**config.mk**
```make
export PLATFORM = ihp-sg13g2
export DESIGN_NAME = qq_scheduler
export DESIGN_NICKNAME = d
export VERILOG_FILES = /design/src/rtl/qq_pkg.sv /design/src/rtl/rr_arbiter.sv /design/src/rtl/qq_scheduler.sv
export SDC_FILE = /design/constraint.sdc
export NUM_CORES = 1
export LEC_CHECK = 0
export BUFFER_PORTS_ARGS = -buffer_cell sg13g2_buf_2
export CAP_MARGIN = 20
export CORE_MARGIN = 18
export CORE_UTILIZATION = 48
export CTS_BUF_LIST = sg13g2_buf_4 sg13g2_buf_8
export CTS_CLUSTER_SIZE = 8
export DETAILED_ROUTE_END_ITERATION = 8
export GPL_ROUTABILITY_DRIVEN = 1
export PLACE_DENSITY_LB_ADDON = 0.15
export REMOVE_ABC_BUFFERS = 1
export SLEW_MARGIN = 20
export SYNTH_ARGS = -nofsm -noshare
export SYNTH_HDL_FRONTEND = slang
export SYNTH_SLANG_ARGS = --single-unit
```
**constraint.sdc**
```tcl
create_clock -name clk -period 2.4 [get_ports clk]
set_input_delay 0.24 -clock clk [delete_from_list [all_inputs] [get_ports clk]]
set_output_delay 0.24 -clock clk [all_outputs]
set_load 0.01 [all_outputs]
```
**src/rtl/qq_pkg.sv**
```systemverilog
// Shared types for the QuickQ scheduler front end.
package qq_pkg;

    typedef enum logic {
        OP_ENQ = 1'b0,
        OP_DEQ = 1'b1
    } op_e;

    typedef enum logic {
        READY    = 1'b0,
        COOLDOWN = 1'b1
    } sched_state_e;

endpackage

```
**src/rtl/rr_arbiter.sv**
```systemverilog
// Round-robin arbiter: the search starts one past the last granted requester.
// The pointer moves only when the grant is actually taken (grant_en_i).
module rr_arbiter #(
    parameter int NREQ = 4,
    localparam int IW  = (NREQ > 1) ? $clog2(NREQ) : 1
) (
    input  logic            clk,
    input  logic            rst,
    input  logic [NREQ-1:0] eligible_i,
    input  logic            grant_en_i,
    output logic [NREQ-1:0] grant_o,
    output logic [IW-1:0]   grant_idx_o,
    output logic            any_o
);

    logic [IW-1:0] ptr_q;
    logic [IW-1:0] ptr_d;
    logic [IW:0]   cand;

    always_comb begin
        any_o       = 1'b0;
        grant_idx_o = '0;
        cand        = '0;
        for (int k = 0; k < NREQ; k++) begin
            cand = {1'b0, ptr_q} + (IW+1)'(k);
            if (cand >= (IW+1)'(NREQ)) begin
                cand = cand - (IW+1)'(NREQ);
            end
            if (!any_o && eligible_i[cand[IW-1:0]]) begin
                any_o       = 1'b1;
                grant_idx_o = cand[IW-1:0];
            end
        end
        grant_o = any_o ? (NREQ'(1) << grant_idx_o) : '0;
    end

    always_comb begin
        ptr_d = ptr_q;
        if (grant_en_i && any_o) begin
            ptr_d = (grant_idx_o == IW'(NREQ-1)) ? '0 : grant_idx_o + 1'b1;
        end
    end

    always_ff @(posedge clk or posedge rst) begin
        if (rst) begin
            ptr_q <= '0;
        end else begin
            ptr_q <= ptr_d;
        end
    end

endmodule

```
**src/rtl/qq_scheduler.sv**
```systemverilog
// Multi-client front end for the QuickQ priority queue: arbitration, issue
// spacing, occupancy tracking and routing of dequeued keys back to requesters.
//
//   state    | meaning
//   READY    | may grant one eligible requester this cycle
//   COOLDOWN | spacing window after a grant, gap counter running down
module qq_scheduler
    import qq_pkg::*;
#(
    parameter int NREQ    = 4,
    parameter int KW      = 16,
    parameter int DEPTH   = 64,
    parameter int GAP     = 2,
    parameter int DEQ_LAT = 3,
    localparam int IW     = $clog2(NREQ),
    localparam int CW     = $clog2(DEPTH+1),
    localparam int GW     = $clog2(GAP+1)
) (
    input  logic                     clk,
    input  logic                     rst,
    input  logic [NREQ-1:0]          req_valid,
    input  logic [NREQ-1:0]          req_op,
    input  logic [NREQ-1:0][KW-1:0]  req_key,
    output logic [NREQ-1:0]          req_ready,
    output logic                     q_enq,
    output logic                     q_deq,
    output logic [KW-1:0]            q_key,
    input  logic [KW-1:0]            q_data_i,
    output logic                     rsp_valid,
    output logic [IW-1:0]            rsp_id,
    output logic [KW-1:0]            rsp_key,
    output logic [CW-1:0]            count,
    output logic                     full,
    output logic                     empty
);

    sched_state_e state_q, state_d;
    logic [GW-1:0] gap_q, gap_d;
    logic [CW-1:0] count_q;

    logic          q_enq_q, q_deq_q;
    logic [KW-1:0] q_key_q;
    logic [IW-1:0] cmd_id_q;

    logic [DEQ_LAT-1:0]         rsp_v_q;
    logic [DEQ_LAT-1:0][IW-1:0] rsp_id_q;

    logic [NREQ-1:0] eligible;
    logic [NREQ-1:0] arb_grant;
    logic [IW-1:0]   arb_idx;
    logic            arb_any;
    logic            grant_en;
    logic            full_w, empty_w;
    op_e             sel_op;

    assign full_w  = (count_q == CW'(DEPTH));
    assign empty_w = (count_q == '0);

    // Eligibility looks at registered occupancy, so a grant this cycle is
    // reflected in the next cycle's decision.
    always_comb begin
        eligible = '0;
        for (int i = 0; i < NREQ; i++) begin
            eligible[i] = req_valid[i] &&
                ((op_e'(req_op[i]) == OP_ENQ) ? !full_w : !empty_w);
        end
    end

    rr_arbiter #(.NREQ(NREQ)) u_arb (
        .clk        (clk),
        .rst        (rst),
        .eligible_i (eligible),
        .grant_en_i (grant_en),
        .grant_o    (arb_grant),
        .grant_idx_o(arb_idx),
        .any_o      (arb_any)
    );

    always_comb begin
        state_d  = state_q;
        gap_d    = gap_q;
        grant_en = 1'b0;
        case (state_q)
            READY: begin
                if (arb_any && !rst) begin
                    grant_en = 1'b1;
                    if (GAP > 1) begin
                        state_d = COOLDOWN;
                        gap_d   = GW'(GAP-1);
                    end
                end
            end
            COOLDOWN: begin
                gap_d = gap_q - 1'b1;
                if (gap_q == GW'(1)) begin
                    state_d = READY;
                end
            end
            default: state_d = READY;
        endcase
    end

    assign req_ready = grant_en ? arb_grant : '0;
    assign sel_op    = op_e'(req_op[arb_idx]);

    always_ff @(posedge clk or posedge rst) begin
        if (rst) begin
            state_q  <= READY;
            gap_q    <= '0;
            count_q  <= '0;
            q_enq_q  <= 1'b0;
            q_deq_q  <= 1'b0;
            q_key_q  <= '0;
            cmd_id_q <= '0;
        end else begin
            state_q <= state_d;
            gap_q   <= gap_d;
            q_enq_q <= grant_en && (sel_op == OP_ENQ);
            q_deq_q <= grant_en && (sel_op == OP_DEQ);
            if (grant_en) begin
                cmd_id_q <= arb_idx;
                if (sel_op == OP_ENQ) begin
                    q_key_q <= req_key[arb_idx];
                    count_q <= count_q + 1'b1;
                end else begin
                    count_q <= count_q - 1'b1;
                end
            end
        end
    end

    // Response tracker: one stage per cycle of queue read latency.
    always_ff @(posedge clk or posedge rst) begin
        if (rst) begin
            rsp_v_q  <= '0;
            rsp_id_q <= '0;
        end else begin
            rsp_v_q[0]  <= q_deq_q;
            rsp_id_q[0] <= cmd_id_q;
            for (int s = 1; s < DEQ_LAT; s++) begin
                rsp_v_q[s]  <= rsp_v_q[s-1];
                rsp_id_q[s] <= rsp_id_q[s-1];
            end
        end
    end

    assign q_enq     = q_enq_q;
    assign q_deq     = q_deq_q;
    assign q_key     = q_key_q;
    assign rsp_valid = rsp_v_q[DEQ_LAT-1];
    assign rsp_id    = rsp_v_q[DEQ_LAT-1] ? rsp_id_q[DEQ_LAT-1] : '0;
    assign rsp_key   = q_data_i;
    assign count     = count_q;
    assign full      = full_w;
    assign empty     = empty_w;

endmodule

```
==> results of run 1 <==
## flip-flops by register name (all words and copies together), names as in the netlist
name         count
q_enq            1
rsp_v_q          3
state_q          1
count            7
q_key           16
gap_q            2
cmd_id_q         2
rsp_id_q         6
u_arb.ptr_q      2
q_deq            1
## synthesized netlist by cell type, types with 5 or more instances
cell and count:
o21ai_1 8, a21oi_1 8, xnor2_1 7, inv_1 7, xor2_1 5, nand2_1 8, mux2_1 20, dfrbpq_1 41
mux4_1 17, buf_1 23, nand3_1 10, and4_1 5, and2_1 11, nor2_1 11
## worst paths after layout
kind                                  startpoint  slack, ps                          to  depth (start not counted)
max                         count[1]$_DFFE_PP0P_        250                req_ready[3]                         11
min                        rsp_id_q[2]$_DFF_PP0_        190       rsp_id_q[4]$_DFF_PP0_                          0
max reg2reg                 count[1]$_DFFE_PP0P_        300       q_key[14]$_DFFE_PP0P_                         10
min reg2reg                rsp_id_q[2]$_DFF_PP0_        190       rsp_id_q[4]$_DFF_PP0_                          0
max in group asynchronous                    rst       1500        rsp_v_q[2]$_DFF_PP0_                          4
min in group asynchronous                    rst        390  u_arb.ptr_q[1]$_DFFE_PP0P_                          2
## per-layer routing
metal / GRT usage [%] / up-vias / share of wire (%)
Metal1: - / 1071 / -
Metal2: 19.7 / 948 / 51
Metal3: 12.6 / 41 / 46
Metal5: 0 / - / 0
Metal4: 0.246 / 0 / 2.8
## timing repair
item / 4_1_cts / 5_1_grt
setup endpoints to repair: 0 / 6
setup buffers: 0 / 4
hold buffers: 0 / 0
## logic make-up after synthesis
group                     count (synthesis)  share of synthesized area (%)
and+or+nand+nor                          72                           15.9
DFF                                      41                           45.6
buffers and inverters                    33                           5.73
muxes                                    37                           22.9
AOI/OAI and AO/OA                        25                           5.89
xor gates and xnor gates                 12                           3.95
## where the power goes
part	switching, µW	total [µW]	internal, µW
registers	147	1510	1360
logic	498	1170	671
clock network	158	304	146
total	803	2980	2180
## area by class of cell
cell class | count | area share [%]
Clock buffer | 9 | 2.38
Timing Repair Buffer | 128 | 20.6
Multi-Input combinational cell | 146 | 39.0
Sequential cell | 41 | 36.6
Clock inverter | 7 | 0.694
Inverter | 7 | 0.694
## stage by stage
stage | utilization (%) | worst slack (ps)
3_3_place_gp | 58.6 | 309
5_1_grt | 60.8 | 97.3
4_1_cts | 60.5 | 193
3_5_place_dp | 58.6 | 240
2_1_floorplan | - | -638
6_report | 60.8 | 248
==> run_results.csv, run 1 <==
group,metric,value,unit
outcome,status,"finished clean",
floorplanning,core,9030,µm²
sta,worst_slew_pin_slew,321,ps
cells_and_area,final_common_cell,"buf_2",
routing,dr_wl_metal3,4540,µm
yosys,synth_top_area_share,45.6,%
sta,layout_min_cycle_time,2150,ps
floorplanning,io_pins,140,
cells_and_area,n_fill_cell,463,
clock_tree,path_clk_slew,50,ps
routing,drtIter0Drc,115,
critical_path,path_delay_family,"simple AND/OR/NAND/NOR gates",
sta,hold_viol_final,0,
routing,ant_nets,0,
cells_and_area,regArea,2010,µm²
sta,finClkSkew,6.65,ps
run,max_cap_violations,0,
sta,holdWs,194,ps
critical_path,slowest_delay,240,ps
floorplanning,initial_utilization,48.8,%
worst_hold_path,hold_class,"register to register",
sta,fmax,465,MHz
routing,drc,0,
sta,drv_slew,0,
yosys,netlist_area,4410,µm²
yosys,ys_seq_elements,41,
global_route,track_usage,7.91,%
floorplanning,fp.dieW,132,µm
critical_path,slowest_stage,"dfrbpq_1",
routing,routed_wl,9850,µm
critical_path,cp_data_arrival_time,1910,ps
cells_and_area,nets,423,
critical_path,crit_path_cell_trace,"nor4_2 > buf_2 > buf_1 > and2_1 > a221oi_1 > nand2b_1 > nor2_1 > buf_1 > nand2_1 > nor2_1 > buf_2",
power_and_ir_drop,cellPowerDensity,543,nW/µm²
critical_path,crit_type,"register to primary output",
floorplanning,tapCellCount,0,
critical_path,required,2160,ps
critical_path,worst_setup_path_end_kind,"primary output",
routing,first_pass_iters,4,
sta,relSlewSlack,87.2,%
cells_and_area,stdcell_count,338,
critical_path,worst-path-buf-inv,4,
routing,metal4WireLength,277,µm
cells_and_area,finalInstanceArea,5490,µm²
global_route,grt_antenna_before_repair,0,
power_and_ir_drop,leakagePower,0.257,µW
global_route,grt_max_degree,9,
critical_path,worst-path-max-fanout,7,
sta,period_share,89.7,%
sta,finalSetupViolations,0,
yosys,yosysWarnings,1,
clock_tree,clkLatencyLatePin,230,ps
cells_and_area,final_cell_mix,"112 x buf_2, 41 x dfrbpq_1, 20 x mux2_1",
cells_and_area,multi_input_area,2140,µm²
sta,drv_fanout,0,
placement,portBuffers,107,
routing,wl_per_cell,29.2,µm
critical_path,start_kind,"register",
yosys,yosysSeqAreaShare,45.6,%
floorplanning,die_y,132,µm
sta,finalSetupTns,0,ps
routing,drt-metal2-wl,5040,µm
clock_tree,clock_path_buffers,2,
sta,rsz0062_at_grt,"no",
yosys,synth_area_leader_cell,"dfrbpq_1",
floorplanning,row_count,25,
clock_tree,clock-sinks,41,
global_route,grt_pass1_vias,2230,
global_route,grt_first_pass_wirelength,15100,µm
cells_and_area,drive_gt1_share,36.7,%
clock_tree,cts_tree,"done",
clock_tree,clock-root-buffer,"buf_4",
clock_tree,cts_resized,0,
yosys,synth_area_per_cell,20.0,µm²
routing,via_count,2060,
yosys,synthFlopType,"dfrbpq_1",
power_and_ir_drop,peakVddDrop,3.08,mV
placement,placed_cells,318,
power_and_ir_drop,power,2980,µW
floorplanning,dieArea,17400,µm²
clock_tree,h-tree-depth,3,
yosys,yosysUniqueCellTypes,32,
placement,place_hpwl,8060,µm
clock_tree,numCtsBuffers,9,
placement,place_area,5290,µm²
placement,routabilityCongestion,0.545,
cells_and_area,syn2layout_area_growth,24.7,%
yosys,synth_cells,220,
routing,via_per_inst,6.09,
yosys,synth.area.top_cells,"dfrbpq_1 46%, mux4_1 15%, mux2_1 8.2%",
cells_and_area,antennaDiodeCount,0,
global_route,grt.overflow.total,0,
Power figures use the tool's default switching activity.
==> run 2: changes to the inputs <==
RECOVER_POWER = 100   (was not set)
==> run 2 against run 1 <==
Clock skew is 1.2 ps lower. Hold slack hardly changed. Cell area is 1.2% lower. Non-clock buffer count stayed put. Final cell count stayed put. First-iteration DRC count is 2.6% lower. Sequential power hardly changed. Count of clock-buffer cells in the layout stayed put. Register-to-register slack worse by 30 ps. Sequential share of layout area is 0.43 points higher. Power is 1.7% lower. Flip-flop and latch count stayed put. Highest routed layer unchanged.
==> run_results.csv, run 2 (synthesis results as in run 1) <==
group,metric,value,unit
outcome,status,"finished clean",
global_route,metal2_usage,19.7,%
clock_tree,h-tree-depth,3,
worst_hold_path,hold_class,"register to register",
critical_path,worst-path-buf-inv,4,
sta,period_share,90.3,%
global_route,grt_first_pass_wirelength,15100,µm
critical_path,cp_data_arrival_time,1930,ps
floorplanning,tapCellCount,0,
sta,drv_slew,0,
placement,portBuffers,107,
global_route,use_metal3,12.6,%
floorplanning,io_pins,140,
global_route,grt_pass1_vias,2230,
cells_and_area,final_cell_mix,"77 x buf_2, 51 x buf_1, 41 x dfrbpq_1",
cells_and_area,n_fill_cell,479,
sta,layout_min_cycle_time,2170,ps
sta,rsz0062_at_grt,"no",
global_route,grt_max_degree,9,
sta,worst_slew_pin_slew,304,ps
cells_and_area,antennaDiodeCount,0,
clock_tree,numCtsBuffers,9,
cells_and_area,drive_gt1_share,26.3,%
critical_path,cp.depth,11,
worst_hold_path,holdPathStages,0,
global_route,grt.overflow.total,0,
floorplanning,core,9030,µm²
routing,drc,0,
clock_tree,clock-sinks,41,
critical_path,start_kind,"register",
clock_tree,clkLatencyLatePin,230,ps
critical_path,worst-path-max-fanout,7,
critical_path,critPathMostFrequentCell,"buf_1",
global_route,metal4_usage,0.246,%
clock_tree,cts_resized,0,
routing,routed_wl,9780,µm
routing,wl_per_cell,28.9,µm
power_and_ir_drop,cellPowerDensity,539,nW/µm²
clock_tree,path_clk_slew,50,ps
routing,drtIter0Drc,112,
floorplanning,initial_utilization,48.8,%
sta,fmax,461,MHz
clock_tree,cts_tree,"done",
clock_tree,hold_buffers,0,
critical_path,crit_path_cell_trace,"nor4_2 > buf_1 > buf_1 > and2_1 > a221oi_1 > nand2b_1 > nor2_1 > buf_1 > nand2_1 > nor2_1 > buf_2",
sta,holdWs,194,ps
sta,drv_fanout,0,
clock_tree,clock-root-buffer,"buf_4",
global_route,track_usage,7.91,%
cells_and_area,final_common_cell,"buf_2",
critical_path,crit_type,"register to primary output",
floorplanning,fp.dieW,132,µm
critical_path,path_delay_family,"simple AND/OR/NAND/NOR gates",
critical_path,slowest_stage,"dfrbpq_1",
clock_tree,clock_path_buffers,2,
sta,relSlewSlack,87.9,%
clock_tree,cts_setup_buffers,0,
cells_and_area,largest_reg_flops,16,
cells_and_area,nets,423,
critical_path,r2r_cells,10,
routing,via_per_inst,6.09,
sta,hold_viol_final,0,
critical_path,slowest_delay,240,ps
global_route,grt-busiest-layer,"Metal2",
sta,finClkSkew,5.42,ps
placement,place_hpwl,8060,µm
routing,first_pass_iters,4,
routing,via_count,2058,
routing,ant_nets,0,
cells_and_area,syn2layout_area_growth,23.2,%
cells_and_area,fin_util,60.1,%
power_and_ir_drop,peakVddDrop,3.08,mV
placement,routabilityCongestion,0.545,
floorplanning,die_y,132,µm
critical_path,required,2160,ps
floorplanning,dieArea,17400,µm²
floorplanning,row_count,25,
critical_path,worst_setup_path_end_kind,"primary output",
run,max_cap_violations,0,
power_and_ir_drop,leakagePower,0.257,µW
global_route,grt_antenna_before_repair,0,
sta,finalSetupViolations,0,
==> run 2: changes by cell type in the layout (fill, tap and decap cells not counted) <==
cell and delta:
buf_1 +35, buf_2 -35
==> run 2: area by class of cell <==
cell class	instances	area (µm²)	share of cell area, %
clock buffers	9	131	2.41
clock inverters	7	38.1	0.702
inverters	7	38.1	0.702
multi-input cells	146	2140	39.5
flip-flops and latches	41	2010	37.0
repair buffers	128	1070	19.7
==> run 2: per-layer routing <==
metal | vias to the layer above | routed length [µm] | part of all wire [%]
Metal3 | 45 | 4490 | 46
Metal4 | 0 | 317 | 3.2
Metal5 | - | 0 | 0
Metal2 | 942 | 4980 | 51
Metal1 | 1071 | - | -
==> run 2: report_power, final <==
group | switching [µW] | internal (µW)
Combinational | 497 | 628
Clock | 155 | 146
Sequential | 143 | 1360
==> run 2: final timing paths <==
path                            slack, ps             startpoint                    endpoint
min in group asynchronous             400                    rst  u_arb.ptr_q[1]$_DFFE_PP0P_
worst min-delay path                  190  rsp_id_q[2]$_DFF_PP0_       rsp_id_q[4]$_DFF_PP0_
worst min register to register        190  rsp_id_q[2]$_DFF_PP0_       rsp_id_q[4]$_DFF_PP0_
max in group asynchronous            1490                    rst        rsp_v_q[2]$_DFF_PP0_
worst max-delay path                  230   count[1]$_DFFE_PP0P_                req_ready[3]
worst max register to register        270   count[1]$_DFFE_PP0P_       q_key[14]$_DFFE_PP0P_
==> run 2: through the flow <==
stage	TNS (ps)	total power, µW	area, µm²	setup slack, ps	std cells
after floorplan	-13170	2310	4190	-638	194
after global placement	0	2680	5290	309	318
after detailed placement	0	2680	5290	240	318
after CTS	0	2990	5460	193	334
after global routing	0	3100	5430	57.0	338
final	0	2930	5430	232	338
==> run 3: changes to the inputs <==
CORE_MARGIN = 20   (was 18)
clock period = 2.3 ns   (was 2.4 ns; I/O delays follow)
==> run 3 against run 2 <==
Final cell count shrank 0.30%. Setup slack worse by 68 ps. Register-to-register slack got worse by 110 ps. Non-clock buffer count decreased by 1. Flip-flop and latch count unchanged. Highest routed layer unchanged. Hold slack improved by 2.1 ps. First-iteration DRC count is 7.1% higher. Global-route usage is 0.69 points lower.
==> run_results.csv, run 3 (synthesis results as in run 1) <==
group,metric,value,unit
outcome,status,"finished clean",
run,max_cap_violations,0,
power_and_ir_drop,leakagePower,0.229,µW
routing,drtIter0Drc,120,
cells_and_area,regArea,2010,µm²
sta,finClkSkew,3.85,ps
placement,place_hpwl,8330,µm
sta,finalSetupTns,0,ps
floorplanning,initial_utilization,50.8,%
sta,rsz0062_at_grt,"no",
power_and_ir_drop,peakVddDrop,2.75,mV
worst_hold_path,holdPathStages,0,
critical_path,cp_data_arrival_time,2240,ps
cells_and_area,multi_input_area,2150,µm²
power_and_ir_drop,cellPowerDensity,562,nW/µm²
clock_tree,cts_tree,"done",
routing,via_count,1991,
critical_path,required,2400,ps
sta,layout_min_cycle_time,2140,ps
clock_tree,hold_buffers,0,
cells_and_area,syn2layout_area_growth,23.4,%
routing,routed_wl,9930,µm
clock_tree,clock_path_buffers,2,
clock_tree,h-tree-depth,3,
critical_path,crit_type,"register to register",
routing,wl_per_cell,29.5,µm
cells_and_area,antennaDiodeCount,0,
global_route,grt_antenna_before_repair,0,
global_route,grt_max_degree,9,
sta,drv_fanout,0,
global_route,track_usage,7.22,%
cells_and_area,final_common_cell,"buf_2",
critical_path,worst-path-max-fanout,8,
placement,portBuffers,107,
critical_path,worst_setup_path_end_kind,"register",
power_and_ir_drop,power,3060,µW
cells_and_area,drive_gt1_share,27.0,%
global_route,grt_pass1_vias,2140,
critical_path,start_kind,"register",
sta,drv_slew,0,
floorplanning,tapCellCount,0,
floorplanning,die_y,136,µm
floorplanning,io_pins,140,
routing,ant_nets,0,
cells_and_area,final_cell_mix,"77 x buf_2, 48 x buf_1, 41 x dfrbpq_1",
global_route,grt_first_pass_wirelength,14300,µm
critical_path,r2r_cells,10,
floorplanning,dieArea,18400,µm²
sta,fmax,468,MHz
clock_tree,clkLatencyLatePin,220,ps
floorplanning,core,8670,µm²
routing,first_pass_iters,4,
floorplanning,row_count,24,
global_route,grt.overflow.total,0,
sta,period_share,92.9,%
routing,drc,0,
sta,hold_viol_final,0,
cells_and_area,n_fill_cell,473,
clock_tree,clock-sinks,41,
clock_tree,path_clk_slew,50,ps
clock_tree,clock-root-buffer,"buf_4",
cells_and_area,nets,422,
clock_tree,numCtsBuffers,9,
cells_and_area,largest_reg_flops,16,
worst_hold_path,hold_class,"register to register",
placement,routabilityCongestion,0.525,
sta,worst_slew_pin_slew,224,ps
sta,relSlewSlack,91.1,%
routing,via_per_inst,5.91,
sta,finalSetupViolations,0,
floorplanning,fp.dieW,136,µm
## run 3: per-layer routing
metal / GRT usage (%) / wire (µm)
Metal4: 0 / 115
Metal2: 17.3 / 5140
Metal5: 0 / 0
Metal3: 12.1 / 4670
## run 3: through the flow
| stage | std cells | area (µm²) | util, % | setup slack (ps) | hold slack [ps] |
|---|---|---|---|---|---|
| floorplan | 194 | 4190 | - | -738 | 184 |
| global placement | 319 | 5310 | 61.3 | 252 | 184 |
| detailed placement | 319 | 5310 | 61.3 | 175 | 184 |
| CTS | 335 | 5480 | 63.3 | 53.9 | 195 |
| global route | 337 | 5440 | 62.8 | 11.4 | 199 |
| finish | 337 | 5440 | 62.8 | 164 | 196 |
## run 3: power breakdown
group	internal, µW	switching [µW]
sequential	1420	147
clock	153	162
combinational	660	517
## run 3: path summary, 6_finish.rpt
path                                       start               endpoint  slack, ps
setup / recovery            count[1]$_DFFE_PP0P_   q_key[1]$_DFFE_PP0P_        160
hold / removal             rsp_id_q[2]$_DFF_PP0_  rsp_id_q[4]$_DFF_PP0_        200
setup reg to reg            count[1]$_DFFE_PP0P_   q_key[1]$_DFFE_PP0P_        160
hold reg to reg            rsp_id_q[2]$_DFF_PP0_  rsp_id_q[4]$_DFF_PP0_        200
max in group asynchronous                    rst  rsp_id_q[5]$_DFF_PP0_       1370
min in group asynchronous                    rst  q_key[14]$_DFFE_PP0P_        390
## run 3: worst max-delay path: stages, from the launching register on
cell and delay, ps:
dfrbpq_1 240, nor4_2 150, buf_2 130, nand3_1 130
and2_1 140, a221oi_1 190, nand2_1 200, mux4_1 240
nor2_2 140, buf_1 230, mux2_1 210
## run 3: area by class of cell
cell class / count / share of cell area (%)
Multi-Input combinational cell: 146 / 39.5
Clock inverter: 7 / 0.701
Clock buffer: 9 / 2.40
Timing Repair Buffer: 127 / 19.8
Sequential cell: 41 / 36.9
Inverter: 7 / 0.701
## run 3: timing repair
item | CTS | global route
resized for setup | 0 | 1
setup buffers | 0 | 2
setup endpoints to repair | 0 | 5
hold endpoints to repair | 0 | 0
